This run uses the ASAP7 PDK with modified .lib files. The gates' delay, capacitance and power values were changed, so the results differ from those of the original ASAP7. The other PDK files (.lef, .gds, wire RC) are unchanged.

### src/rtl/ser_64_8_pkg.sv
// Shared types and widths for the 64->8 serializer scheduler.
package ser_64_8_pkg;

  localparam int unsigned WORD_W         = 64;
  localparam int unsigned BYTE_W         = 8;
  localparam int unsigned BYTES_PER_WORD = 8;

  typedef enum logic [1:0] {
    IDLE,
    LOAD,
    DRAIN
  } sched_state_t;

endpackage

### src/rtl/ser_64_8_sched_rr_arbiter.sv
// Combinational round-robin pick: first requester strictly after the last grant.
module rr_arbiter #(
  parameter int unsigned N = 4,
  parameter int unsigned W = $clog2(N)
) (
  input  logic [N-1:0] req,
  input  logic [W-1:0] last,
  output logic [W-1:0] gnt,
  output logic         found
);

  int unsigned k;

  always_comb begin
    gnt   = '0;
    found = 1'b0;
    k     = 0;
    for (int unsigned i = 1; i <= N; i++) begin
      k = 32'(last) + i;
      if (k >= N) k = k - N;
      if (!found && req[W'(k)]) begin
        found = 1'b1;
        gnt   = W'(k);
      end
    end
  end

endmodule

### src/rtl/ser_64_8_sched.sv
// Round-robin scheduler sharing one 64->8 serializer among N_SRC word sources.
module ser_64_8_sched
  import ser_64_8_pkg::*;
#(
  parameter int unsigned N_SRC   = 4,
  parameter int unsigned TIMEOUT = 64,
  parameter int unsigned SRC_W   = $clog2(N_SRC)
) (
  input  logic                      clk,
  input  logic                      reset_n,
  input  logic [N_SRC-1:0]          src_valid,
  input  logic [N_SRC*WORD_W-1:0]   src_data,
  output logic [N_SRC-1:0]          src_ack,
  output logic                      ser_strobe_in,
  output logic [WORD_W-1:0]         ser_input_data,
  output logic                      ser_req_data,
  input  logic                      ser_ready,
  input  logic                      ser_data_end,
  input  logic                      ser_strobe_out,
  input  logic [BYTE_W-1:0]         ser_data_out,
  output logic                      out_valid,
  output logic [BYTE_W-1:0]         out_data,
  output logic [SRC_W-1:0]          out_src,
  output logic                      out_last,
  output logic                      busy,
  output logic                      err_timeout,
  output logic                      err_len
);

  localparam int unsigned WD_W = $clog2(TIMEOUT);

  sched_state_t        state_q, state_d;
  logic [SRC_W-1:0]    last_q, last_d, cur_q, cur_d, gnt;
  logic [3:0]          byte_q, byte_d, byte_inc;
  logic [WD_W-1:0]     wd_q, wd_d;
  logic                found, strobe_d, req_d, tmo_d, len_d, fwd;
  logic [N_SRC-1:0]    ack_d;
  logic [WORD_W-1:0]   data_d, sel_word;

  rr_arbiter #(.N(N_SRC), .W(SRC_W)) u_arb (
    .req   (src_valid),
    .last  (last_q),
    .gnt   (gnt),
    .found (found)
  );

  // Next-state and next-output logic
  always_comb begin
    state_d  = state_q;
    last_d   = last_q;
    cur_d    = cur_q;
    byte_d   = byte_q;
    wd_d     = wd_q;
    strobe_d = 1'b0;
    ack_d    = '0;
    data_d   = ser_input_data;
    req_d    = 1'b0;
    tmo_d    = err_timeout;
    len_d    = err_len;
    byte_inc = byte_q + 4'd1;
    fwd      = (state_q == DRAIN) && ser_strobe_out;
    sel_word = '0;
    for (int unsigned i = 0; i < N_SRC; i++) begin
      if (SRC_W'(i) == gnt) sel_word = src_data[i*WORD_W +: WORD_W];
    end

    case (state_q)
      IDLE: begin
        if (found) begin
          state_d  = LOAD;
          data_d   = sel_word;
          strobe_d = 1'b1;
          ack_d    = N_SRC'(1) << gnt;
          cur_d    = gnt;
          last_d   = gnt;
          wd_d     = '0;
          byte_d   = '0;
        end
      end
      LOAD: begin
        if (ser_ready) state_d = DRAIN;
      end
      DRAIN: begin
        req_d = ser_ready;
        if (ser_strobe_out) begin
          byte_d = byte_inc;
          if (ser_data_end) begin
            if (byte_inc != 4'(BYTES_PER_WORD)) len_d = 1'b1;
            byte_d  = '0;
            req_d   = 1'b0;
            state_d = IDLE;
          end
        end
      end
      default: state_d = IDLE;
    endcase

    // Watchdog only fires on a word that is not completing this cycle
    if (state_q != IDLE && state_d != IDLE) begin
      if (wd_q == WD_W'(TIMEOUT - 1)) begin
        tmo_d   = 1'b1;
        req_d   = 1'b0;
        byte_d  = '0;
        state_d = IDLE;
      end else begin
        wd_d = wd_q + WD_W'(1);
      end
    end
  end

  always_ff @(posedge clk or negedge reset_n) begin
    if (!reset_n) begin
      state_q        <= IDLE;
      last_q         <= SRC_W'(N_SRC - 1);
      cur_q          <= '0;
      byte_q         <= '0;
      wd_q           <= '0;
      src_ack        <= '0;
      ser_strobe_in  <= 1'b0;
      ser_input_data <= '0;
      ser_req_data   <= 1'b0;
      out_valid      <= 1'b0;
      out_data       <= '0;
      out_src        <= '0;
      out_last       <= 1'b0;
      busy           <= 1'b0;
      err_timeout    <= 1'b0;
      err_len        <= 1'b0;
    end else begin
      state_q        <= state_d;
      last_q         <= last_d;
      cur_q          <= cur_d;
      byte_q         <= byte_d;
      wd_q           <= wd_d;
      src_ack        <= ack_d;
      ser_strobe_in  <= strobe_d;
      ser_input_data <= data_d;
      ser_req_data   <= req_d;
      out_valid      <= fwd;
      out_data       <= fwd ? ser_data_out : '0;
      out_src        <= fwd ? cur_q : '0;
      out_last       <= fwd && ser_data_end;
      busy           <= (state_d != IDLE);
      err_timeout    <= tmo_d;
      err_len        <= len_d;
    end
  end

endmodule

### config.mk
export PLATFORM = asap7
export DESIGN_NAME = ser_64_8_sched
export DESIGN_NICKNAME = d
export VERILOG_FILES = /design/src/rtl/ser_64_8_pkg.sv /design/src/rtl/ser_64_8_sched_rr_arbiter.sv /design/src/rtl/ser_64_8_sched.sv
export SDC_FILE = /design/constraint.sdc
export NUM_CORES = 1
export LEC_CHECK = 0
export BC_NLDM_LIB_FILES = /design/modified/asap7sc7p5t_AO_RVT_FF_nldm_211120.lib /design/modified/asap7sc7p5t_INVBUF_RVT_FF_nldm_220122.lib /design/modified/asap7sc7p5t_OA_RVT_FF_nldm_211120.lib /design/modified/asap7sc7p5t_SIMPLE_RVT_FF_nldm_211120.lib /design/modified/asap7sc7p5t_SEQ_RVT_FF_nldm_220123.lib
export BUFFER_PORTS_ARGS = -buffer_cell BUFx2_ASAP7_75t_R
export CORE_UTILIZATION = 37
export CORNER = BC
export DETAILED_ROUTE_END_ITERATION = 10
export PLACE_DENSITY = 0.7
export SLEW_MARGIN = 10
export SYNTH_ARGS = -nofsm -noshare
export SYNTH_HDL_FRONTEND = slang
export SYNTH_HIERARCHICAL = 1
export SYNTH_MINIMUM_KEEP_SIZE = 0
export SYNTH_SLANG_ARGS = --single-unit
### constraint.sdc
# times in ps, capacitances in fF
create_clock -name clk -period 300 [get_ports clk]
set_input_delay 60 -clock clk [delete_from_list [all_inputs] [get_ports clk]]
set_output_delay 60 -clock clk [all_outputs]
set_load 2 [all_outputs]
### asap7_excerpts/config.mk
# Excerpt of asap7/config.mk
# The design's config.mk overrides what is set with ?=.
export DONT_USE_CELLS          = *x1p*_ASAP7* *xp*_ASAP7*
export DONT_USE_CELLS          += SDF* ICG*
export IO_PLACER_H             ?= M4
export IO_PLACER_V             ?= M5
export PLACE_DENSITY ?= 0.60
export MIN_ROUTING_LAYER       ?= M2
export MIN_CLK_ROUTING_LAYER   ?= M4
export MAX_ROUTING_LAYER       ?= M7
### asap7_excerpts/tech.lef
# Excerpt of asap7/lef/asap7_tech_1x_201209.lef
LAYER M1
  TYPE ROUTING ;
  DIRECTION VERTICAL ;
  PITCH 0.036 ;
  WIDTH 0.018 ;
END M1
LAYER M2
  TYPE ROUTING ;
  DIRECTION HORIZONTAL ;
  WIDTH 0.018 ;
  PITCH 0.045 0.036 ;
END M2
LAYER M3
  TYPE ROUTING ;
  DIRECTION VERTICAL ;
  PITCH 0.036 ;
  WIDTH 0.018 ;
END M3
LAYER M4
  TYPE ROUTING ;
  DIRECTION HORIZONTAL ;
  PITCH 0.048 ;
  WIDTH 0.024 ;
END M4
LAYER M5
  TYPE ROUTING ;
  DIRECTION VERTICAL ;
  PITCH 0.048 ;
  WIDTH 0.024 ;
END M5
LAYER M6
  TYPE ROUTING ;
  DIRECTION HORIZONTAL ;
  PITCH 0.064 ;
  WIDTH 0.032 ;
END M6
LAYER M7
  TYPE ROUTING ;
  DIRECTION VERTICAL ;
  PITCH 0.064 ;
  WIDTH 0.032 ;
  TYPE ROUTING ;
  DIRECTION VERTICAL ;
END M7
# Excerpt of asap7/lef/asap7sc7p5t_28_R_1x_220121a.lef
SITE asap7sc7p5t
  CLASS CORE ;
  SIZE 0.054 BY 0.270 ;
END asap7sc7p5t
### asap7_excerpts/setRC.tcl
# Excerpt of asap7/setRC.tcl
# Resistance in kohm and capacitance in fF, per um of wire. Final timing uses extracted values instead.
set_layer_rc -layer M2 -resistance 4.62311E-02 -capacitance 1.84542E-01
set_layer_rc -layer M3 -resistance 3.63251E-02 -capacitance 1.53955E-01
set_layer_rc -layer M4 -resistance 2.03083E-02 -capacitance 1.89434E-01
set_layer_rc -layer M5 -resistance 1.93005E-02 -capacitance 1.71593E-01
set_layer_rc -layer M6 -resistance 1.18619E-02 -capacitance 1.76146E-01
set_layer_rc -layer M7 -resistance 1.25311E-02 -capacitance 1.47030E-01
set_wire_rc -signal -resistance 3.23151E-02 -capacitance 1.73323E-01
set_wire_rc -clock -resistance 5.13971E-02 -capacitance 1.44549E-01
### asap7_excerpts/modified/cells.lib
/* modified .lib: these are not the original PDK's values */
/* An excerpt, not the whole library; the values are the modified ones that the flow read. It holds,
   for a selection of cell families, the type with the most total area after synthesis of the first
   run. Some cells of the worst setup path after layout of the first run are included. Some of that
   path's arcs have their delay table, with only the index points near the path's slews and loads.
   Where several tables fit an arc's edges, the slowest sets its delay; tables that set no delay on
   this path are left out. Further tables are examples, with their first few index points only. All
   files have the units and conditions of the first. Everything else is left out. */
/* /design/modified/asap7sc7p5t_AO_RVT_FF_nldm_211120.lib (modified) */
library (asap7sc7p5t_AO_RVT_FF_nldm_211120) {
  delay_model : table_lookup;
  capacitive_load_unit (1,ff);
  leakage_power_unit : "1pW";
  time_unit : "1ps";
  voltage_unit : "1V";
  nom_voltage : 0.77;
  lu_table_template (delay_template_7x7_x1) {
    variable_1 : input_net_transition;
    variable_2 : total_output_net_capacitance;
  }
  power_lut_template (power_template_7x7_x1) {
    variable_1 : input_transition_time;
    variable_2 : total_output_net_capacitance;
  }
  cell (AO21x1_ASAP7_75t_R) {
    area : 0.08748;
    leakage_power () {
      value : 45.1083;
    }
    pin (Y) {
      direction : output;
      function : "(A1 * A2) + (B)";
      internal_power () {
        related_pin : "B";
        when : "(!A1 * !A2)";
        rise_power (power_template_7x7_x1) {
          index_1 ("5, 10");
          index_2 ("0.72, 1.44");
          values ( \
            "0.102142, 0.106947", \
            "0.0972372, 0.101191" \
          );
        }
      }
    }
    pin (A1) {
      direction : input;
      capacitance : 0.551807;
    }
    pin (A2) {
      direction : input;
      capacitance : 0.564414;
    }
    pin (B) {
      direction : input;
      capacitance : 0.564672;
    }
  }
  cell (AO32x1_ASAP7_75t_R) {
    area : 0.11664;
    pin (Y) {
      direction : output;
      function : "(A1 * A2 * A3) + (B1 * B2)";
      timing () {
        related_pin : "B1";
        timing_sense : positive_unate;
        timing_type : combinational;
        when : "(A1 * A2 * !A3 * B2)";
        cell_fall (delay_template_7x7_x1) {
          index_1 ("5, 10, 20");
          index_2 ("0.72, 1.44, 2.88");
          values ( \
            "21.2483, 23.7819, 28.0606", \
            "22.6052, 25.166, 29.4252", \
            "25.822, 28.3797, 32.6475" \
          );
        }
      }
    }
    pin (A1) {
      direction : input;
      capacitance : 0.49478;
    }
    pin (A2) {
      direction : input;
      capacitance : 0.418066;
    }
    pin (A3) {
      direction : input;
      capacitance : 0.460529;
    }
    pin (B1) {
      direction : input;
      capacitance : 0.432459;
    }
    pin (B2) {
      direction : input;
      capacitance : 0.394349;
    }
  }
}
/* /design/modified/asap7sc7p5t_INVBUF_RVT_FF_nldm_220122.lib (modified) */
library (asap7sc7p5t_INVBUF_RVT_FF_nldm_211120) {
  lu_table_template (delay_template_7x7_x1) {
    variable_1 : input_net_transition;
    variable_2 : total_output_net_capacitance;
  }
  cell (BUFx2_ASAP7_75t_R) {
    area : 0.0729;
    leakage_power () {
      value : 48.708;
    }
    pin (Y) {
      direction : output;
      function : "A";
    }
    pin (A) {
      direction : input;
      capacitance : 0.703991;
    }
  }
  cell (BUFx3_ASAP7_75t_R) {
    area : 0.08748;
    pin (Y) {
      direction : output;
      function : "A";
      timing () {
        related_pin : "A";
        timing_sense : positive_unate;
        timing_type : combinational;
        cell_fall (delay_template_7x7_x1) {
          index_1 ("10, 20, 40");
          index_2 ("23.04, 46.08, 92.16");
          values ( \
            "22.3999, 34.9334, 59.9192", \
            "24.5637, 37.0839, 62.0799", \
            "28.043, 40.5698, 65.5386" \
          );
        }
      }
    }
    pin (A) {
      direction : input;
      capacitance : 0.846086;
    }
  }
  cell (INVx1_ASAP7_75t_R) {
    area : 0.04374;
    leakage_power () {
      value : 16.3081;
    }
    pin (Y) {
      direction : output;
      function : "!A";
      timing () {
        related_pin : "A";
        timing_sense : negative_unate;
        timing_type : combinational;
        cell_fall (delay_template_7x7_x1) {
          index_1 ("5, 10, 20");
          index_2 ("2.88, 5.76, 11.52");
          values ( \
            "8.951, 15.0873, 27.3287", \
            "10.4601, 16.5366, 28.7552", \
            "13.2102, 19.5493, 31.6806" \
          );
        }
      }
    }
    pin (A) {
      direction : input;
      capacitance : 0.738413;
    }
  }
}
/* /design/modified/asap7sc7p5t_OA_RVT_FF_nldm_211120.lib (modified) */
library (asap7sc7p5t_OA_RVT_FF_nldm_211120) {
  lu_table_template (delay_template_7x7_x1) {
    variable_1 : input_net_transition;
    variable_2 : total_output_net_capacitance;
  }
  power_lut_template (power_template_7x7_x1) {
    variable_1 : input_transition_time;
    variable_2 : total_output_net_capacitance;
  }
  cell (OA222x2_ASAP7_75t_R) {
    area : 0.17496;
    leakage_power () {
      value : 66.1426;
    }
    pin (Y) {
      direction : output;
      function : "(A1 * B1 * C1) + (A1 * B1 * C2) + (A1 * B2 * C1) + (A1 * B2 * C2) + (A2 * B1 * C1) + (A2 * B1 * C2) + (A2 * B2 * C1) + (A2 * B2 * C2)";
      timing () {
        related_pin : "B1";
        timing_sense : positive_unate;
        timing_type : combinational;
        when : "(A1 * A2 * !B2 * !C1 * C2)";
        cell_fall (delay_template_7x7_x1) {
          index_1 ("40, 80, 160");
          index_2 ("1.44, 2.88");
          values ( \
            "25.3302, 27.5703", \
            "32.0572, 34.4469", \
            "41.2683, 43.9106" \
          );
        }
      }
      internal_power () {
        related_pin : "C2";
        when : "(!A1 * A2 * !B1 * B2 * !C1)";
        rise_power (power_template_7x7_x1) {
          index_1 ("5, 10, 20");
          index_2 ("1.44, 2.88");
          values ( \
            "0.232192, 0.233122", \
            "0.228907, 0.229672", \
            "0.22521, 0.225718" \
          );
        }
      }
    }
    pin (A1) {
      direction : input;
      capacitance : 0.724661;
    }
    pin (A2) {
      direction : input;
      capacitance : 0.676391;
    }
    pin (B1) {
      direction : input;
      capacitance : 0.675022;
    }
    pin (B2) {
      direction : input;
      capacitance : 0.624464;
    }
    pin (C1) {
      direction : input;
      capacitance : 0.678918;
    }
    pin (C2) {
      direction : input;
      capacitance : 0.641856;
    }
  }
}
/* /design/modified/asap7sc7p5t_SIMPLE_RVT_FF_nldm_211120.lib (modified) */
library (asap7sc7p5t_SIMPLE_RVT_FF_nldm_250407) {
  lu_table_template (delay_template_7x7) {
    variable_1 : input_net_transition;
    variable_2 : total_output_net_capacitance;
  }
  cell (AND2x2_ASAP7_75t_R) {
    area : 0.08748;
    cell_leakage_power : 56.6615;
    leakage_power () {
      value : 56.6615;
    }
    pin (Y) {
      direction : output;
      function : "(A * B)";
    }
    pin (A) {
      direction : input;
      capacitance : 0.520285;
    }
    pin (B) {
      direction : input;
      capacitance : 0.53085;
    }
  }
  cell (AND2x4_ASAP7_75t_R) {
    area : 0.1458;
    pin (Y) {
      direction : output;
      function : "(A * B)";
      timing () {
        related_pin : "B";
        timing_sense : positive_unate;
        timing_type : combinational;
        cell_fall (delay_template_7x7) {
          index_1 ("10, 20, 40");
          index_2 ("2.88, 5.76");
          values ( \
            "16.1132, 18.4856", \
            "19.4583, 21.8304", \
            "24.4458, 26.9473" \
          );
        }
      }
    }
    pin (A) {
      direction : input;
      capacitance : 1.03803;
    }
    pin (B) {
      direction : input;
      capacitance : 1.00032;
    }
  }
  cell (NAND2x1_ASAP7_75t_R) {
    area : 0.08748;
    cell_leakage_power : 51.8462;
    leakage_power () {
      value : 51.8462;
    }
    pin (Y) {
      direction : output;
      function : "(!A) + (!B)";
      timing () {
        related_pin : "B";
        timing_sense : negative_unate;
        timing_type : combinational;
        cell_fall (delay_template_7x7) {
          index_1 ("20, 40, 80");
          index_2 ("1.44, 2.88");
          values ( \
            "10.1578, 14.1003", \
            "12.5235, 17.7383", \
            "15.0034, 21.9978" \
          );
        }
      }
    }
    pin (A) {
      direction : input;
      capacitance : 0.938713;
    }
    pin (B) {
      direction : input;
      capacitance : 0.940078;
    }
  }
  cell (NOR2x1_ASAP7_75t_R) {
    area : 0.08748;
    cell_leakage_power : 24.3126;
    leakage_power () {
      value : 24.3126;
    }
    pin (Y) {
      direction : output;
      function : "(!A * !B)";
      timing () {
        related_pin : "A";
        timing_sense : negative_unate;
        timing_type : combinational;
        cell_rise (delay_template_7x7) {
          index_1 ("5, 10, 20");
          index_2 ("0.72, 1.44, 2.88");
          values ( \
            "5.14832, 6.5817, 9.3852", \
            "6.07307, 7.5522, 10.3697", \
            "7.26445, 9.02797, 12.1587" \
          );
        }
      }
    }
    pin (A) {
      direction : input;
      capacitance : 1.23107;
    }
    pin (B) {
      direction : input;
      capacitance : 1.24773;
    }
  }
  cell (OR3x1_ASAP7_75t_R) {
    area : 0.08748;
    cell_leakage_power : 41.4998;
    leakage_power () {
      value : 41.4998;
    }
    pin (Y) {
      direction : output;
      function : "(A) + (B) + (C)";
      timing () {
        related_pin : "A";
        timing_sense : positive_unate;
        timing_type : combinational;
        cell_rise (delay_template_7x7) {
          index_1 ("5, 10");
          index_2 ("0.72, 1.44");
          values ( \
            "11.1838, 13.514", \
            "12.7593, 15.0924" \
          );
        }
      }
    }
    pin (A) {
      direction : input;
      capacitance : 0.640621;
    }
    pin (B) {
      direction : input;
      capacitance : 0.600923;
    }
    pin (C) {
      direction : input;
      capacitance : 0.633343;
    }
  }
  cell (TIEHIx1_ASAP7_75t_R) {
    area : 0.04374;
    cell_leakage_power : 0.67458;
    leakage_power () {
      value : 0.67458;
    }
    pin (H) {
      direction : output;
      function : "1";
    }
  }
}
/* /design/modified/asap7sc7p5t_SEQ_RVT_FF_nldm_220123.lib (modified) */
library (asap7sc7p5t_SEQ_RVT_FF_nldm_220123) {
  lu_table_template (delay_template_7x7) {
    variable_1 : input_net_transition;
    variable_2 : total_output_net_capacitance;
  }
  power_lut_template (passive_power_template_7x1) {
    variable_1 : input_transition_time;
  }
  cell (DFFASRHQNx1_ASAP7_75t_R) {
    area : 0.37908;
    leakage_power () {
      value : 101.056;
    }
    pin (QN) {
      direction : output;
      function : "IQN";
      timing () {
        related_pin : "CLK";
        timing_sense : non_unate;
        timing_type : rising_edge;
        cell_rise (delay_template_7x7) {
          index_1 ("10, 20");
          index_2 ("1.44, 2.88");
          values ( \
            "27.7207, 31.57", \
            "29.5081, 33.3571" \
          );
        }
      }
    }
    pin (CLK) {
      direction : input;
      capacitance : 0.472963;
      internal_power () {
        when : "(!D * !RESETN * !SETN * !QN)";
        rise_power (passive_power_template_7x1) {
          index_1 ("5, 10");
          values ( \
            "0.50844, 0.501083" \
          );
        }
      }
    }
    pin (D) {
      direction : input;
      capacitance : 0.586023;
    }
    pin (RESETN) {
      direction : input;
      capacitance : 0.754734;
    }
    pin (SETN) {
      direction : input;
      capacitance : 1.09459;
    }
    ff (IQN,IQNN) {
      clear : "!SETN";
      clocked_on : "CLK";
      next_state : "!D";
      preset : "!RESETN";
    }
  }
}
The following results are with the modified .lib, not the original.
# ---- Word-level counts from Yosys, hierarchy flattened
# Index checks and enable logic that the tools add are counted.
dict set report totals {
  out_inout_bits 85
  register_bits 101
  elab_cells 111
  inputBits 273
}
dict set report classes {
  addsub 10
  n_reduce_logical 17
  n_eq_ne 7
  shifts 1
  muxes 52
  order_cmp 8
}
# cell n
set ops {}
lappend ops {{$mux W64} 4}
lappend ops {{$mux W2} 15}
lappend ops {{$mux W4} 7}
lappend ops {{$mux W6} 4}
lappend ops {{$mux W1} 15}
lappend ops {{$lt A2 B3 Y1 const B} 4}
lappend ops {{$ge A3 B3 Y1 const B} 3}
lappend ops {{$bmux W1 S2} 4}
lappend ops {{$mux W8} 1}
lappend ops {{$pmux W4 S2} 1}
lappend ops {{$sub A2 B1 Y2 const B} 4}
lappend ops {{$add A2 B2 Y3 const B} 2}
lappend ops {{$add A6 B1 Y6 const B} 1}
lappend ops {{$eq A6 B6 Y1 const B} 1}
lappend ops {{$logic_and A1 B1 Y1} 6}
lappend ops {{$pmux W2 S3} 1}
lappend ops {{$reduce_bool A2 Y1} 3}
lappend ops {{$add A2 B3 Y4 const B} 1}
lappend ops {{$add A4 B1 Y4 const B} 1}
lappend ops {{$eq A2 B2 Y1 const A} 2}
lappend ops {{$ge A4 B3 Y1 const B} 1}
lappend ops {{$logic_not A2 Y1} 2}
lappend ops {{$ne A4 B4 Y1 const B} 1}
lappend ops {{$reduce_and A2 Y1} 2}
lappend ops {{7 further kinds} 9}

# ---- Longest topological paths before layout
# Gate-level depths: netlist of the first run.
dict set report logic_depth {
  ltp_word 21
  ltp_mapped 11
  depth_no_buf 9
}

# ---- Hierarchy
# Netlist of the first run, hierarchy kept.
# mod area_per_inst_um2 seq_area_each_um2 instances cells_per_inst
set modules_own_cells {}
lappend modules_own_cells {ser_64_8_sched 92.204 38.287 1 680}
lappend modules_own_cells {rr_arbiter 1.385 0.000 1 16}

# ---- Least setup slack after synthesis of the first run
# OpenSTA, ideal clock, no wires.
dict set report synth_path {
  kind {input port to flip-flop}
  startpoint {input src_valid[3]}
  endpoint {register ser_input_data[16]}
  t_arrival_ps 233.3
  required_time_ps 296.4
  path_stages 10
  path_slack_ps 63.2
  path_buffers 2
  setup_ps 3.6
  path_cell_list {AND2x4 AO21x1 AO32x1 AO21x2 INVx1 NAND2x1 BUFx2 BUFx2 OA222x2 AO21x1}
}
dict set report synth_via {
  elab_chain_cells 17
  word_cells_on_any_way 31
  classes_between {eq/ne: 3; mux: 20; reduce/logical: 8}
}
# element line
set synth_rtl {}
lappend synth_rtl {{start, declared} ser_64_8_sched.sv:11} ;# input logic [N_SRC-1:0] src_valid,
lappend synth_rtl {{$bmux W1 S2} ser_64_8_sched_rr_arbiter.sv:21} ;# if (!found && req[W'(k)]) begin
lappend synth_rtl {{$mux W1 (not written as such)} ser_64_8_sched_rr_arbiter.sv:21}
lappend synth_rtl {{$mux W1} ser_64_8_sched_rr_arbiter.sv:21}
lappend synth_rtl {{$logic_not A1 Y1} ser_64_8_sched_rr_arbiter.sv:21}
lappend synth_rtl {{$logic_and A1 B1 Y1} ser_64_8_sched_rr_arbiter.sv:21}
lappend synth_rtl {{$mux W1} ser_64_8_sched_rr_arbiter.sv:21}
lappend synth_rtl {{$logic_not A1 Y1} ser_64_8_sched_rr_arbiter.sv:21}
lappend synth_rtl {{$logic_and A1 B1 Y1} ser_64_8_sched_rr_arbiter.sv:21}
lappend synth_rtl {{$mux W1} ser_64_8_sched_rr_arbiter.sv:21}
lappend synth_rtl {{$logic_not A1 Y1} ser_64_8_sched_rr_arbiter.sv:21}
lappend synth_rtl {{$logic_and A1 B1 Y1} ser_64_8_sched_rr_arbiter.sv:21}
lappend synth_rtl {{$mux W2 *} ser_64_8_sched_rr_arbiter.sv:21}
lappend synth_rtl {{named net gnt[0]} ser_64_8_sched.sv:33} ;# logic [SRC_W-1:0] last_q, last_d, cur_q, cur_d, gnt;
lappend synth_rtl {{$logic_not A2 Y1} ser_64_8_sched.sv:64} ;# if (SRC_W'(i) == gnt) sel_word = src_data[i*WORD_W +: WORD_W];
lappend synth_rtl {{$mux W64 (3 in a row)} ser_64_8_sched.sv:64}
lappend synth_rtl {{$mux W64 *} ser_64_8_sched.sv:64}
lappend synth_rtl {{end signal, assigned} ser_64_8_sched.sv:137} ;# ser_input_data <= data_d;
lappend synth_rtl {{end, declared} ser_64_8_sched.sv:15} ;# output logic [WORD_W-1:0] ser_input_data,
# Mark *: on every way through the listed nets, which the timed path passes. The rest lies on a longest branch. The select of a mux whose other input is x is not followed.
# A chain may end at the register's enable or synchronous reset.

# ---- Final worst setup path of the first run
dict set report layout_path {
  startpoint {register last_q[1]}
  endpoint {register ser_input_data[36]}
}
dict set report layout_via {
  elab_chain_cells 20
  word_cells_on_any_way 47
  classes_between {add/sub: 8; order compare: 4; eq/ne: 3; mux: 24; reduce/logical: 8}
}
# element line
set layout_rtl {}
lappend layout_rtl {{start, declared} ser_64_8_sched.sv:33}
lappend layout_rtl {{start signal, assigned} ser_64_8_sched.sv:114} ;# last_q <= SRC_W'(N_SRC - 1);
lappend layout_rtl {{start signal, assigned} ser_64_8_sched.sv:131} ;# last_q <= last_d;
lappend layout_rtl {{$add A2 B1 Y3} ser_64_8_sched_rr_arbiter.sv:19} ;# k = 32'(last) + i;
lappend layout_rtl {{$ge A3 B3 Y1 / $sub A2 B1 Y2 (equally long branches)} ser_64_8_sched_rr_arbiter.sv:20} ;# if (k >= N) k = k - N;
lappend layout_rtl {{$mux W2} ser_64_8_sched_rr_arbiter.sv:20}
lappend layout_rtl {{$bmux W1 S2} ser_64_8_sched_rr_arbiter.sv:21}
lappend layout_rtl {{$mux W1 (not written as such)} ser_64_8_sched_rr_arbiter.sv:21}
lappend layout_rtl {{$mux W1} ser_64_8_sched_rr_arbiter.sv:21}
lappend layout_rtl {{$logic_not A1 Y1} ser_64_8_sched_rr_arbiter.sv:21}
lappend layout_rtl {{$logic_and A1 B1 Y1} ser_64_8_sched_rr_arbiter.sv:21}
lappend layout_rtl {{[3 not listed]} -}
lappend layout_rtl {{$mux W1} ser_64_8_sched_rr_arbiter.sv:21}
lappend layout_rtl {{$logic_not A1 Y1} ser_64_8_sched_rr_arbiter.sv:21}
lappend layout_rtl {{$logic_and A1 B1 Y1} ser_64_8_sched_rr_arbiter.sv:21}
lappend layout_rtl {{$mux W2 *} ser_64_8_sched_rr_arbiter.sv:21}
lappend layout_rtl {{named net gnt[0]} ser_64_8_sched.sv:33}
lappend layout_rtl {{$logic_not A2 Y1} ser_64_8_sched.sv:64}
lappend layout_rtl {{$mux W64 (3 in a row)} ser_64_8_sched.sv:64}
lappend layout_rtl {{$mux W64 *} ser_64_8_sched.sv:64}
# Marks and branches as above.

# ---- The excerpt's cells in the synthesized netlist of the first run
# cell n total_area_um2
set synth_cell_usage {}
lappend synth_cell_usage {DFFASRHQNx1 101 38.287}
lappend synth_cell_usage {AO21x1 136 11.897}
lappend synth_cell_usage {OA222x2 49 8.573}
lappend synth_cell_usage {AND2x2 91 7.961}
lappend synth_cell_usage {NOR2x1 55 4.811}
lappend synth_cell_usage {INVx1 108 4.724}
lappend synth_cell_usage {BUFx2 54 3.937}
lappend synth_cell_usage {NAND2x1 9 0.787}
lappend synth_cell_usage {OR3x1 6 0.525}
lappend synth_cell_usage {AND2x4 1 0.146}
lappend synth_cell_usage {AO32x1 1 0.117}
lappend synth_cell_usage {BUFx3 1 0.087}
lappend synth_cell_usage {TIEHIx1 1 0.044}
lappend synth_cell_usage {{types not in the excerpt (18)} 83 11.693}
lappend synth_cell_usage {{all cells} 696 93.589}

# ---- Slew, load and delay along the final worst setup path of the first run
# With extracted wires. A load is pins plus wire; the timer also models wire resistance, so a delay can differ from the table's value at that load.
dict set report layout_launch {
  kind {flip-flop to flip-flop}
  launch_clock_arrival_ps 33.5
}
# cell arc edge_in_out input_wire_delay_ps input_transition_ps fanout output_load_fF cell_delay_ps
set layout_arcs {}
lappend layout_arcs {DFFASRHQNx1 {CLK -> QN} {rise -> rise} 0.0 14.4 2 2.30 30.7}
lappend layout_arcs {INVx1 {A -> Y} {rise -> fall} 0.1 16.0 5 4.10 14.6}
lappend layout_arcs {AND2x4 {B -> Y} {fall -> fall} 0.3 22.0 1 0.81 18.2}
lappend layout_arcs {AO21x1 {B -> Y} {fall -> fall} 0.1 5.2 1 0.64 15.4}
lappend layout_arcs {AO32x1 {B1 -> Y} {fall -> fall} 0.1 7.0 1 0.61 21.4}
lappend layout_arcs {AO21x2 {B -> Y} {fall -> fall} 0.0 8.4 4 4.63 24.6}
lappend layout_arcs {INVx2 {A -> Y} {fall -> rise} 0.6 17.6 2 3.47 10.5}
lappend layout_arcs {BUFx6f {A -> Y} {rise -> rise} 0.2 13.5 37 28.41 12.4}
lappend layout_arcs {NAND2x1 {B -> Y} {rise -> fall} 10.6 40.1 2 1.85 14.0}
lappend layout_arcs {BUFx3 {A -> Y} {fall -> fall} 0.1 19.8 34 30.83 19.5}
lappend layout_arcs {OA222x2 {B1 -> Y} {fall -> fall} 18.9 68.9 1 0.62 28.9}
lappend layout_arcs {AO21x1 {A2 -> Y} {fall -> fall} 0.0 7.4 1 0.73 14.7}
dict set report layout_path_end {
  t_arrival_ps 289.4
  required_time_ps 331.8
  path_slack_ps 42.4
}

The following results are with the modified .lib, not the original.
==> impl_results.md, run 1 <==
* Drt pass-1 iters at 4
* Max-slew headroom at the worst pin at 67.7%
* # hold bufs at CTS at 0
* Setup Fix Bufs, Post-CTS at 0
* Nets at between 1000 and 1500
* Path depth of the worst reg2reg path at 11
* Height of the die at around 18 µm
* Synth area leaders: DFFASRHQNx1, AO21x1, OA222x2, AND2x2, NOR2x1
* Kind of critical path: reg -> reg
* Critical Path AT at approximately 290 ps
* Period utilization at a little under nine tenths
* Syn-to-layout area delta at 35.8%
* Cell Area, Synth at between 90 and 100 µm²
* Hold Fails Final Rpt at 0
* RSZ-0062 raised after global routing: no
* HP Class: reg -> reg
* R2r setup slk at between 40 and 50 ps
* R2r endpoint: ser_input_data[36]
* Grt M2 use at between 20% and 30%
* Yosys warns at 33
* Crit-path most repeated cell: AO21x1
* DRT antenna net count at 0
* Place WS at between 30 and 40 ps
* Yosys reg bits at 101
* Critical path capture point type: flip-flop
* Post-synthesis instance total at about 700
* Die area at between 300 and 400 µm²
* Total Neg Setup Slack at 0 ps
* CP peak stage delay at roughly 30 ps
* Post-route insts no fill at 1249
* IO buf count at between 300 and 400
* Post-synthesis cell type count at 31
* Clock Pin Slew Worst Setup and Hold Paths at 15 ps
* Max-slew violation count at 0
* H-tree depth at 3
* PD cells at roughly 30000 nW/µm²
* Maximum buffer depth of the clock tree at 2
* Max Freq at 3.88 GHz
* Fraction of the yosys area taken by sequential cells at approximately 41%
* Chip width at ~18 µm
* Worst path slowest cell: DFFASRHQNx1
* CP Cell Sequence: INVx1 > AND2x4 > AO21x1 > AO32x1 > AO21x2 > INVx2 > BUFx6f > NAND2x1 > BUFx3 > OA222x2 > AO21x1
* ANT cells at 0
* DRT Wirelength at 2800 µm
* M3 usage at a little under a fifth
* Critical path launch point type: flip-flop
* CP bufs+invs at 4
* Global route hottest layer: M2
* P_leak at 33.2 nW
* Total of max-cap violations at 0
* CTS Buf Count at 9
* Vias per inst at 6.75
* Synth area leader: DFFASRHQNx1
* Dpl cells at between 1000 and 1500
* Total power at 0.00382 W
* Asr flop ratio synth at 100%
* DP Wirelength at about 2200 µm
* Worst Hold Path EP: last_q[1]
* Sink Count at slightly above 100
* Crit-path leading delay family: compound AO/OA/AOI/OAI gates
* Vias in the first global route at around 8000
* Total GRT Usage at roughly a tenth
* WP data required at 332 ps
* Worst skew pair latency at approximately 35 ps
* Post-Syn Area per Cell at ~0.13 µm²
* Total grt overflow at 0
* DRC viols at 0
* Post-CTS Resized at 0
* Wirelength per Cell at between 2 and 2.5 µm
* Primary FF master, synth: DFFASRHQNx1
* Yosys top cell area share at around two fifths
* Final setup fails at 0
* Ports at about 360
* WHS Path Cells at 1
* Minimum clock period at approximately 260 ps
* Gpl congestion at approximately 0.61
* M4 GRT Util at 6.32%
* Vias at about 8400
* Initial DRC Count at around 220
* Worst-Margin Slew at 103 ps
* Largest net degree at the start of global routing at 50
* CTS tree: built
* Setup ws final at roughly 42 ps
* Max VDD drop at roughly 13 mV
* HP Start: last_q[1]
* Starting Density at between 30% and 40%
* Placeable Area at roughly 250 µm²
* First-pass GRT wire length at between 4000 and 5000 µm
* Outcome: finished, final reports clean
* Root Driver: BUFx4
* Worst r2r src: last_q[1]
* Share of cells above drive strength 1 at approximately 51%
* Skew final at approximately 2.7 ps
* Num rows at 58
* Crit Path Max Fanout at 37
-- power by group --
group / internal [W] / total [W] / switching, W / leakage [nW]
combinational: 0.00112 / 0.00213 / 0.00101 / 26.4
clock: 0.000154 / 0.000328 / 0.000174 / 0.786
sequential: 0.00121 / 0.00137 / 0.000161 / 6.04
total: 0.00248 / 0.00382 / 0.00135 / 33.2
-- per-layer routing --
metal	vias to the layer above	wire length [µm]
M7	-	0
M6	0	0
M5	2	212
M4	194	436
M3	668	1200
M2	4397	949
M1	3164	-
-- registers in the layout (all words and copies together), names as in the netlist --
register / flops
busy: 1
byte_q: 4
cur_q: 2
err_len: 1
err_timeout: 1
last_q: 2
out_data: 8
out_last: 1
out_src: 2
out_valid: 1
ser_input_data: 64
ser_req_data: 1
ser_strobe_in: 1
src_ack: 4
state_q: 2
wd_q: 6
-- worst reg2reg max path: stages, from the launching register on --
cell         delay, ps
DFFASRHQNx1         31
INVx1               15
AND2x4              19
AO21x1              15
AO32x1              21
AO21x2              25
INVx2               11
BUFx6f              13
NAND2x1             25
BUFx3               20
OA222x2             48
AO21x1              15
-- layout make-up --
cell class                      count  area [µm²]
Tap cell                          116        3.38
Tie cell                          101        4.42
Timing Repair Buffer              376        27.9
Multi-Input combinational cell    431        46.5
Sequential cell                   101        38.3
Clock inverter                      4       0.292
Clock buffer                       12        1.50
Fill cell                        1423         122
Inverter                          108        4.77
-- synth_stat cells (2+ instances only) --
cell / n
AO21x1: 136
INVx1: 108
DFFASRHQNx1: 101
AND2x2: 91
NOR2x1: 55
BUFx2: 54
OA222x2: 49
OA211x2: 17
AO211x2: 16
NAND2x1: 9
OA21x2: 8
AND3x1: 6
OR3x1: 6
OAI21x1: 5
OR4x1: 5
AOI211x1: 4
NOR3x1: 4
OR2x2: 4
AO22x1: 3
AND4x1: 2
AOI21x1: 2
AOI22x1: 2
-- metrics by stage --
stage | hold WS, ps | area, µm² | utilization (%)
after floorplan | 25.2 | 98.0 | -
after global placement | 26.0 | 125 | 50.4
after detailed placement | 26.2 | 125 | 50.4
after CTS | 26.3 | 127 | 51.1
after global routing | 27.1 | 127 | 51.1
final | 26.0 | 127 | 51.1
-- placed cells by master (no fill, tap or decap), types with 2 or more instances in the layout --
cell         count
OAI21x1          5
INVx1          106
AO21x1         136
BUFx6f           4
OA21x2           8
AOI21x1          2
NOR3x1           4
AND4x1           2
DFFASRHQNx1    101
AOI211x1         4
OA211x2         17
OR4x1            5
AND3x1           6
AND2x2          91
OR3x1            6
BUFx3           15
OR2x2            4
BUFx4            9
NOR2x1          55
TIEHIx1        101
BUFx2          359
NAND2x1          9
AO211x2         16
OA222x2         49
INVx3            3
AOI22x1          2
AO22x1           3
INVx2            2
-- how the worst max path moves through the flow --
stage / startpoint / endpoint / slack (ps) / depth (start not counted)
final: last_q[1] / ser_input_data[36] / 42 / 11
after global routing: last_q[1] / ser_input_data[36] / 38 / 11
after CTS: last_q[1] / ser_input_data[27] / 55 / 11
after detailed placement: src_valid[3] / ser_input_data[48] / 32 / 11
after global placement: src_valid[3] / ser_input_data[35] / 34 / 11
after floorplan: src_valid[3] / ser_input_data[16] / 63 / 10
-- kinds of logic (layout without fill, tap and decap cells) --
logic type	count (synthesis)	count (layout)	synth area share (%)
AO/OA/AOI/OAI	246	246	31.8
AND/OR/NAND/NOR	185	185	17.9
buffers and inverters	163	500	9.35
flip-flops	101	101	40.9
other	1	101	0.0467
Power figures use the tool's default switching activity.
==> run 2, diff against run 1 <==
Settings changed: ABC_AREA set to 1, PLACE_DENSITY 0.7 to 0.69.
The following results are with the modified .lib, not the original.
==> run 2 against run 1 <==
Via count rose by 9.4%. Critical endpoint is now ser_input_data[19]. Critical path type unchanged. Routed wire length rose by 11%. Core utilization fell by 2.0 points. Final area rose by 12%.
==> impl_results.md, run 2 <==
* Outcome: finished, final reports clean
* Fin util at between 40% and 50%
* Post-synthesis instance total at slightly below 900
* RSZ-0062 raised after global routing: no
* M2 Routed Length at ~1100 µm
* Wire length on M4 at roughly 420 µm
* Skew final at between 2 and 3 ps
* Most frequent cells in the layout: BUFx2, OAI21x1, INVx1
* Post-CTS Resized at 0
* Nets at 1576
* Compound-cell area share of the yosys netlist at between 20% and 30%
* Drt pass-1 iters at 3
* Critical Path AT at 318 ps
* Post-synthesis cell type count at 28
* Post-Syn Area per Cell at between 0.1 and 0.15 µm²
* Kind of critical path: reg -> reg
* DP Wirelength at between 2000 and 3000 µm
* Total grt overflow at 0
* Worst path slowest cell: BUFx3
* Vias at around 9200
* Starting Density at a little under two fifths
* Critical path capture point type: flip-flop
* Wirelength per Cell at between 2 and 2.5 µm
* Root Driver: BUFx4
* Crit Path Max Fanout at 45
* DRT Wirelength at between 3000 and 4000 µm
* Max-slew headroom at the worst pin at 45.9%
* Final setup fails at 0
* Total Neg Setup Slack at 0 ps
* Yosys reg bits at 101
* DP Area at 141 µm²
* First-pass GRT wire length at ~4700 µm
* WP data required at about 330 ps
* Largest net degree at the start of global routing at 88
* Critical path launch point type: flip-flop
* Max Freq at between 3 and 4 GHz
* Maximum buffer depth of the clock tree at 2
* Initial DRC Count at approximately 130
* Height of the die at between 15 and 20 µm
* Cell Area, Synth at 109 µm²
* Die area at between 300 and 400 µm²
* Hold Fails Final Rpt at 0
* Vias per inst at approximately 6.4
* Setup Fix Bufs, Post-CTS at 0
* Largest register FFs at 64
* DRT antenna net count at 0
* Yosys warns at 33
* Placeable Area at ~290 µm²
* Max-slew violation count at 0
* CP Cell Sequence: INVx1 > INVx4 > NOR2x2 > OAI22x1 > INVx3 > NOR2x1 > NOR3x1 > NOR2x2 > BUFx6f > BUFx3 > AND3x1 > NOR3x1 > AOI21x1
* HP Class: reg -> reg
* Yosys top cell area share at a little over a third
* CTS Buf Count at 9
* Sink Count at between 100 and 150
* Main combinational cell family by area after synthesis: simple AND/OR/NAND/NOR gates
* Synth area leaders: DFFASRHQNx1, OAI21x1, NAND2x1, NOR2x1, INVx1
* Simple-gate area share of the yosys netlist at between 20 and 30%
* Clock Pin Slew Worst Setup and Hold Paths at around 16 ps
* Vias in the first global route at ~9000
* Place WS at 39.9 ps
* Period utilization at a little under 100%
* Largest reg by FF count: ser_input_data
* Num rows at 63
* Biggest regs: ser_input_data (64), out_data (8), wd_q (6)
* Commonest non-fill, non-tap cell in the layout: BUFx2
* Syn-to-layout area delta at 31.3%
* Chip width at 19.1 µm
* Top-count cell post-synth: OAI21x1
* Synth area leader: DFFASRHQNx1
* Total of max-cap violations at 0
* Setup ws final at ~7.4 ps
* Primary FF master, synth: DFFASRHQNx1
* Area share of fa/ha/maj cells after synthesis at 0%
* IO buf count at 357
* CTS tree: built
* XOR/XNOR share of the synthesized area at 0.886%
* Ports at 358
* CP peak stage delay at between 30 and 40 ps
* Top cells by count, synth: OAI21x1, INVx1, NAND2x1
* Asr flop ratio synth at 100%
* # hold bufs at CTS at 0
* Minimum clock period at around 290 ps
* Post-route cell area at 143 µm²
* H-tree depth at 3
* Worst-Margin Slew at about 170 ps
* ANT cells at 0
* Total GRT Usage at 10.3%
* Worst skew pair latency at approximately 35 ps
* Fraction of the yosys area taken by sequential cells at a little over a third
* Gpl congestion at around 0.58
* DRC viols at 0
* Wire length on M3 at 1370 µm
* Share of cells above drive strength 1 at 35.9%
[run 2: layout make-up]
cell class / instances / area (µm²)
Fill cell: 1561 / 148
Clock inverter: 5 / 0.321
Timing Repair Buffer: 379 / 28.5
Tie cell: 101 / 4.42
Multi-Input combinational cell: 564 / 59.3
Sequential cell: 101 / 38.3
Clock buffer: 11 / 1.47
Inverter: 147 / 6.56
Tap cell: 126 / 3.67
[run 2: worst paths after layout]
check,startpoint,to,slack [ps],cells after the start
min in group asynchronous,reset_n,out_data[1],39,1
min,err_len,err_len,25,1
max reg2reg,last_q[0],ser_input_data[19],7,13
max,last_q[0],ser_input_data[19],7,13
min reg2reg,err_len,err_len,25,1
max in group asynchronous,reset_n,ser_input_data[56],178,2
[run 2: critical path: cells and delay by family, from the launching register on]
kind	cells	cell delay [ps]
DFF	1	26
AOI/OAI and AO/OA	2	27
and+or+nand+nor	6	75
buffers and inverters	5	108
[run 2: logic make-up (layout without fill, tap and decap cells)]
logic type             after synthesis  in the layout
other                                1            101
AO/OA/AOI/OAI                      231            231
buffers and inverters              199            542
flip-flops                         101            101
XOR/XNOR                             6              6
AND/OR/NAND/NOR                    327            327
[run 2: per-stage QoR]
stage	instances	hold slack (ps)
finish	1434	25.2
CTS	1434	25.4
global route	1434	26.1
floorplan	965	24.2
global placement	1418	25.1
detailed placement	1418	25.3
[run 2: routing by layer]
layer	up-vias	GRT usage, %	share of wire (%)
M7	-	0	0
M6	0	0	0.096
M5	2	5.34	8.5
M4	230	4.01	13
M3	700	19.2	44
M2	4763	22.4	34
M1	3520	-	-
Power of run 2 is not shown: default switching activity piles up to over one toggle a cycle in this logic, so the estimate is an artifact.
==> run 3, diff against run 2 <==
Settings changed: CTS_CLUSTER_DIAMETER set to 50, PLACE_DENSITY 0.69 to 0.71.
Clock period 300 ps to 260 ps, I/O delays scaled along.
The following results are with the modified .lib, not the original.
==> run 3 against run 2 <==
Die area stayed put. Non-clock buffer count increased by 13. Via count shrank 0.15%. Register-to-register slack hardly changed. Setup slack improved by 1.0 ps. Clock-buffer cell count shrank 1. Critical endpoint is now ser_input_data[52]. Highest routed layer is now M5.
==> impl_results.md, run 3 (synthesized netlist as in run 2, its figures left out) <==
* WP data required at 292 ps
* Die area at approximately 370 µm²
* Chip width at about 19 µm
* Setup Fix Bufs, Post-CTS at 0
* Hold Fails Final Rpt at 0
* Total GRT Usage at 10.1%
* Outcome: finished, final reports clean
* Num rows at 63
* Total grt overflow at 0
* First-pass GRT wire length at 4660 µm
* Kind of critical path: reg -> reg
* CP Cell Sequence: INVx1 > BUFx6f > INVx4 > NOR2x1 > OAI21x1 > NAND2x1 > OAI21x1 > NOR2x1 > NOR2x2 > BUFx6f > NOR2x1 > BUFx6f > NAND2x1 > AND3x1 > OAI21x1
* Final setup fails at 0
* DRT antenna net count at 0
* Vias in the first global route at 9024
* Drt pass-1 iters at 2
* Initial DRC Count at approximately 160
* Critical Path AT at between 200 and 300 ps
* Crit Path Max Fanout at 27
* Largest register FFs at between 60 and 70
* Total Neg Setup Slack at 0 ps
* Minimum clock period at around 250 ps
* Fillers at around 1600
* Gpl congestion at 0.579
* R2r setup slk at about 8.5 ps
* Sink Count at a little over 100
* Placeable Area at a little under 300 µm²
* Worst-Margin Slew at between 100 and 150 ps
* Maximum buffer depth of the clock tree at 2
* Nets at between 1500 and 2000
* IO buf count at 357
* ANT cells at 0
* Starting Density at 37.4%
* Skew final at 3.31 ps
* Max Freq at approximately 4.0 GHz
* Root Driver: BUFx4
* Total of max-cap violations at 0
* Fin util at about half
* CP peak stage delay at 27 ps
* Critical path capture point type: flip-flop
* Post-CTS Resized at 0
* HP Class: reg -> reg
* CTS Buf Count at 9
* Max-slew headroom at the worst pin at between 50% and 60%
* Worst skew pair latency at 36 ps
* Ports at 358
* Critical path launch point type: flip-flop
* Share of cells above drive strength 1 at between 30% and 40%
* Biggest regs: ser_input_data (64), out_data (8), wd_q (6)
* # hold bufs at CTS at 0
* Vias per inst at roughly 6.4
* H-tree depth at 3
* Height of the die at roughly 19 µm
* Commonest non-fill, non-tap cell in the layout: BUFx2
* DRC viols at 0
* Largest reg by FF count: ser_input_data
* Clock Pin Slew Worst Setup and Hold Paths at 16 ps
* DRT Wirelength at 3070 µm
* Largest net degree at the start of global routing at 51
* Worst path slowest cell: DFFASRHQNx1
* Vias at slightly above 9000
* Wirelength per Cell at between 2 and 2.5 µm
* Max-slew violation count at 0
* Most frequent cells in the layout: BUFx2, OAI21x1, INVx1
* DP Wirelength at around 2500 µm
* CTS tree: built
* Syn-to-layout area delta at 32.7%
* Period utilization at between 90% and 100%
* RSZ-0062 raised after global routing: no
## run 3: cell count changes in the layout (fill, tap and decap cells not counted), sizes merged
cell  before  now
BUF      390  402
## run 3: final timing paths
check / start / endpoint / cells past startpoint
hold reg to reg: err_timeout / err_timeout / 1
min in group asynchronous: reset_n / out_data[2] / 1
max in group asynchronous: reset_n / ser_input_data[63] / 2
setup reg to reg: last_q[0] / ser_input_data[52] / 15
setup / recovery: last_q[0] / ser_input_data[52] / 15
hold / removal: err_timeout / err_timeout / 1
## run 3: metal layers
metal  wire length [µm]  track usage (%)
M5                  242             4.84
M7                    0                0
M3                 1370             19.1
M4                  395             3.91
M6                    0                0
M2                 1060             22.1
## run 3: final cells by class
| cell class | count | area, µm² | area share, % |
|---|---|---|---|
| Tie cell | 101 | 4.42 | 3.07 |
| Clock inverter | 5 | 0.350 | 0.243 |
| Clock buffer | 10 | 1.36 | 0.941 |
| Timing Repair Buffer | 392 | 30.1 | 20.9 |
| Multi-Input combinational cell | 564 | 59.3 | 41.2 |
| Inverter | 147 | 6.56 | 4.55 |
| Sequential cell | 101 | 38.3 | 26.6 |
| Tap cell | 126 | 3.67 | 2.55 |
## run 3: worst max-delay path: cells and delay by family, from the launching register on
family / cells / cell delay (ps)
buf+inv: 5 / 62
simple gates: 7 / 102
compound gates: 3 / 29
flops: 1 / 27
## run 3: per-stage QoR
step / hold slack (ps) / cells / worst slack, ps / instance area [µm²]
after global routing: 24.5 / 1446 / 4.68 / 144
after detailed placement: 25.0 / 1431 / 18.3 / 142
final: 25.0 / 1446 / 8.45 / 144
after CTS: 25.2 / 1446 / 18.3 / 144
after global placement: 24.9 / 1431 / 22.0 / 142
after floorplan: 24.2 / 965 / 51.4 / 113
Power of run 3 is left out for the same reason.
